**src/rtl/seq_detect_param.sv**
```systemverilog
// Serial pattern detector with KMP fallback: Z is combinational, Y/X/COUNT/STATE update one edge after the bit.
// No backpressure: a bit on A is consumed on every CLK edge where B is high.
module seq_detect_param #(
    parameter int                   PATTERN_W = 4,
    parameter logic [PATTERN_W-1:0] PATTERN   = 4'b1011,
    parameter bit                   OVERLAP   = 1'b1,
    parameter int                   CNT_W     = 8,
    localparam int                  ST_W      = $clog2(PATTERN_W)
) (
    input  logic             CLK,
    input  logic             RST,
    input  logic             A,
    input  logic             B,
    input  logic             CLR,
    output logic             Y,
    output logic             Z,
    output logic             X,
    output logic [CNT_W-1:0] COUNT,
    output logic [ST_W-1:0]  STATE
);

    localparam logic [ST_W-1:0]  LAST_ST  = ST_W'(PATTERN_W - 1);
    localparam logic             LAST_BIT = PATTERN[0];
    localparam logic [CNT_W-1:0] CNT_MAX  = '1;

    // Bit i of the pattern in arrival order (i = 0 is received first).
    function automatic logic pat_bit(input int i);
        logic [PATTERN_W-1:0] sh;
        sh = PATTERN >> (PATTERN_W - 1 - i);
        return sh[0];
    endfunction

    // Prefix length reached after seeing bit a in state k: the longest border
    // of (pattern prefix of length k, a) that is also a proper pattern prefix.
    function automatic int next_len(input int k, input logic a);
        int   len;
        int   res;
        logic ok;
        logic sb;
        len = k + 1;
        res = 0;
        for (int j = PATTERN_W - 1; j >= 1; j--) begin
            if (res == 0 && j <= len) begin
                ok = 1'b1;
                for (int i = 0; i < j; i++) begin
                    sb = (len - j + i < k) ? pat_bit(len - j + i) : a;
                    if (sb != pat_bit(i)) begin
                        ok = 1'b0;
                    end
                end
                if (ok) begin
                    res = j;
                end
            end
        end
        if (!OVERLAP && k == PATTERN_W - 1 && a == pat_bit(k)) begin
            res = 0;
        end
        return res;
    endfunction

    logic [ST_W-1:0] nxt0_tbl [2**ST_W];
    logic [ST_W-1:0] nxt1_tbl [2**ST_W];

    for (genvar g = 0; g < 2**ST_W; g++) begin : g_tbl
        if (g < PATTERN_W) begin : g_live
            localparam int N0 = next_len(g, 1'b0);
            localparam int N1 = next_len(g, 1'b1);
            assign nxt0_tbl[g] = ST_W'(N0);
            assign nxt1_tbl[g] = ST_W'(N1);
        end else begin : g_pad
            assign nxt0_tbl[g] = '0;
            assign nxt1_tbl[g] = '0;
        end
    end

    logic [ST_W-1:0]  state_q, state_d;
    logic [CNT_W-1:0] cnt_q, cnt_d;
    logic             y_q, y_d;
    logic             x_q, x_d;
    logic             complete;

    always_comb begin
        complete = B && (state_q == LAST_ST) && (A == LAST_BIT);
        state_d  = state_q;
        if (B) begin
            state_d = A ? nxt1_tbl[state_q] : nxt0_tbl[state_q];
        end
        y_d   = complete;
        x_d   = (state_d != '0);
        cnt_d = cnt_q;
        // Clear takes priority over a match landing on the same edge.
        if (CLR) begin
            cnt_d = '0;
        end else if (complete && cnt_q != CNT_MAX) begin
            cnt_d = cnt_q + 1'b1;
        end
    end

    always_ff @(posedge CLK or negedge RST) begin
        if (!RST) begin
            state_q <= '0;
            cnt_q   <= '0;
            y_q     <= 1'b0;
            x_q     <= 1'b0;
        end else begin
            state_q <= state_d;
            cnt_q   <= cnt_d;
            y_q     <= y_d;
            x_q     <= x_d;
        end
    end

    assign Z     = RST && complete;
    assign Y     = y_q;
    assign X     = x_q;
    assign COUNT = cnt_q;
    assign STATE = state_q;

endmodule

```
**config.mk**
```make
export PLATFORM = asap7
export DESIGN_NAME = seq_detect_param
export DESIGN_NICKNAME = d
export VERILOG_FILES = /design/src/rtl/seq_detect_param.sv
export SDC_FILE = /design/constraint.sdc
export NUM_CORES = 1
export LEC_CHECK = 0
export BUFFER_PORTS_ARGS = -buffer_cell BUFx4_ASAP7_75t_R
export CORE_UTILIZATION = 52
export CORNER = TC
export CTS_CLUSTER_DIAMETER = 5
export DETAILED_ROUTE_END_ITERATION = 10
export GPL_TIMING_DRIVEN = 0
export PLACE_DENSITY = 0.83
export REMOVE_ABC_BUFFERS = 1
export SETUP_SLACK_MARGIN = 2.0
export SYNTH_ARGS = -nofsm -noshare
export SYNTH_HDL_FRONTEND = slang
export SYNTH_SLANG_ARGS = --single-unit
```
**constraint.sdc**
```tcl
# times in ps, capacitances in fF
create_clock -name CLK -period 270 [get_ports CLK]
set_clock_uncertainty 10 [all_clocks]
set_input_delay 54 -clock CLK [delete_from_list [all_inputs] [get_ports CLK]]
set_output_delay 54 -clock CLK [all_outputs]
set_load 5 [all_outputs]
```
==> results.toml <==
[placement]
placed_area_sq_um = 12.7
placed_cells = 127
dp_hpwl_microns = 142
io_buffer_count = 17
gp_congestion = 0.483

[synth]
synthCells = 70
ys_seq_elements = 12
ys_seq_area_share_pct = 46.5
netlist_area_sq_um = 9.78
synth_top_cell_area_share_pct = 46.5
avgSynthCellArea_sq_um = 0.140
synth_area_leaders = "DFFASRHQNx1, INVx1, AND3x1"
synth_area_leader_cell = "DFFASRHQNx1"
ys_types = 24
synth_warnings = 1

[critical_path]
required_ps = 206
timing.rr.end = "COUNT[5]$_DFFE_PN0P_"
crit_fanout = 2
crit_buf_inv = 2
ff2ff_setup_slack_ps = 13
slowest_stage = "DFFASRHQNx1"
start_kind = "flop"
rr_startpoint = "COUNT[3]$_DFFE_PN0P_"
setup.worst_path.class = "reg2out"
crit_family = "simple AND/OR/NAND/NOR gates"
rr_worst_depth = 4
crit_chain = "OR4x2 -> INVx5 -> AND2x4 -> BUFx6f"
worstPathArrival_ps = 209
endpoint_kind = "output port"
worst_path_largest_cell_delay_ps = 65

[layout]
final_util_pct = 77.6
layout-area-overhead-vs-synth_pct = 37.1
final_cells = 134
num_antenna_cells = 0
drive_above_1_share_pct = 35.6
mostFrequentLayoutCell = "BUFx4"
final_cell_mix = "BUFx4, INVx1, DFFASRHQNx1, TIEHIx1"
final_area_sq_um = 13.4
layout.nets = 111

[timing]
setup_slack_ps = -3.49
slew_viol_final = 0
min_period_over_period_pct = 101
fmax_ghz = 3.66
setup_viol = 1
hold_viol_final = 0
slew_headroom_pct = 82.5
min_period_ps = 273
setup_tns_ps = -3.49
worst_pin_slew_ps = 56.1
rsz0062_at_grt = "yes"

[die]
die_h_microns = 6.34
ioPinCount = 18
fp.dieW_microns = 6.34
core_area_sq_um = 17.3
initial_utilization_pct = 56.6
die_area_sq_um = 40.2
std_cell_rows = 15

[clocking]
cts_tree = "done"
numCtsBuffers = 3
clock_sink_count = 12
clock_latency_ps = 40
clockBufferDepth = 2
cts_root_buffer = "BUFx2"
cts_max_level = 1
cts-hold-fix-buffers = 0
clk_pin_slew_ps = 21

[route]
vias = 756
wl_per_cell_microns = 1.35
routed_wl_microns = 181
dr.pass1.iters = 4
dr.first_iter.drc_count = 4
antenna_left = 0
avgViaCountPerCell = 5.64
drc = 0

[hold_path]
hold_class = "in2async"

[power]
p_comb_share_pct = 24.5
power_per_cell_area_nw_per_um2 = 6200
p_sw_share_pct = 34.6
total_power_mw = 0.0832
netSwitchingPower_mw = 0.0288
pwr-share-seq_pct = 42.9
intPower_mw = 0.0544
p_leak_nw = 11.0
peakVddDrop_uv = 2590
p_clk_share_pct = 32.7

[job]
maxCapViolations = 0

[global_route]
grt_pass1_vias = 755
grt-ovfl-total = 0
grt_usage_pct = 6.34
grt_pass1_wl_microns = 319
grt_max_degree = 14

[outcome]
failed_checks = "negative setup slack"
status = "finished, violations left"
state kept, by name, indices dropped and copies added (netlist names):
register,cells
X,1
Y,1
STATE,2
COUNT,8
final cells by class:
type / count / area [sq um]
sequential: 12 / 4.55
multi-input combinational: 39 / 4.30
fill: 95 / 3.86
timing repair buffer: 21 / 2.13
tap: 30 / 0.875
inverter: 17 / 0.816
tie: 12 / 0.525
clock buffer: 3 / 0.219
metal layers:
| layer | up-vias | share of wire [%] | wire length [microns] | global-route usage [%] |
|---|---|---|---|---|
| M1 | 294 | - | - | - |
| M2 | 396 | 35 | 63 | 13.1 |
| M3 | 48 | 49 | 89 | 11.7 |
| M4 | 18 | 7.2 | 13 | 1.86 |
| M5 | 0 | 7.7 | 14 | 4.74 |
| M6 | 0 | 0 | 0 | 0 |
| M7 | - | 0 | 0 | 0 |
worst reg2reg max path: cells and delay by family, from the launching register on:
kind / cells / stage delay, ps
and+or+nand+nor: 2 / 114
DFF: 1 / 78
buffers and inverters: 1 / 20
AOI/OAI and AO/OA: 1 / 18
power by group through the flow:
stage | logic, mW | registers (mW) | clock network (mW)
after global routing | 0.0214 | 0.0357 | 0.0291
after floorplan | 0.0102 | 0.0370 | 0
after CTS | 0.0203 | 0.0356 | 0.0276
after detailed placement | 0.0174 | 0.0373 | 0
final | 0.0204 | 0.0357 | 0.0272
after global placement | 0.0172 | 0.0372 | 0
stage by stage:
stage	hold slack (ps)	setup WS, ps
2_1_floorplan	22.8	17.9
3_3_place_gp	48.9	-21.9
3_5_place_dp	49.4	-22.3
4_1_cts	2.25	-3.37
5_1_grt	0.604	-8.48
6_report	2.39	-3.49
Yosys cell counts:
library cell,count
OR2x6,1
NOR2x1,4
OAI21x1,2
AOI21x1,1
AND3x1,4
NAND2x1,3
AOI211x1,1
INVx2,1
AO21x2,2
AND2x2,1
OR3x1,4
OAI22x1,1
AND5x1,3
TIEHIx1,1
OR4x2,2
AO21x1,3
DFFASRHQNx1,12
OR4x1,3
BUFx6f,1
OR5x2,1
AND5x2,1
INVx1,15
OA21x2,2
INVx5,1
what timing repair did:
action / CTS / global route
setup buffers: 4 / 0
gates resized for setup: 4 / 0
pin swaps: 1 / 1
setup endpoints to repair: 1 / 1
cells by family after synthesis:
kind of cell           after synthesis  share of synthesized area [%]
buffers and inverters               18                           9.84
DFF                                 12                           46.5
and+or+nand+nor                     27                           29.5
other                                1                          0.447
AOI/OAI and AO/OA                   12                           13.7
worst max path at each step:
stage,depth (start not counted),startpoint,slack (ps),to
global route,4,STATE[1]$_DFF_PN0_,-8,Z
detailed placement,6,A,-22,Z
CTS,4,STATE[1]$_DFF_PN0_,-3,Z
floorplan,3,STATE[1]$_DFF_PN0_,18,Z
global placement,6,A,-22,Z
finish,4,STATE[1]$_DFF_PN0_,-3,Z
No activity file was read; power rests on OpenSTA's default activity.
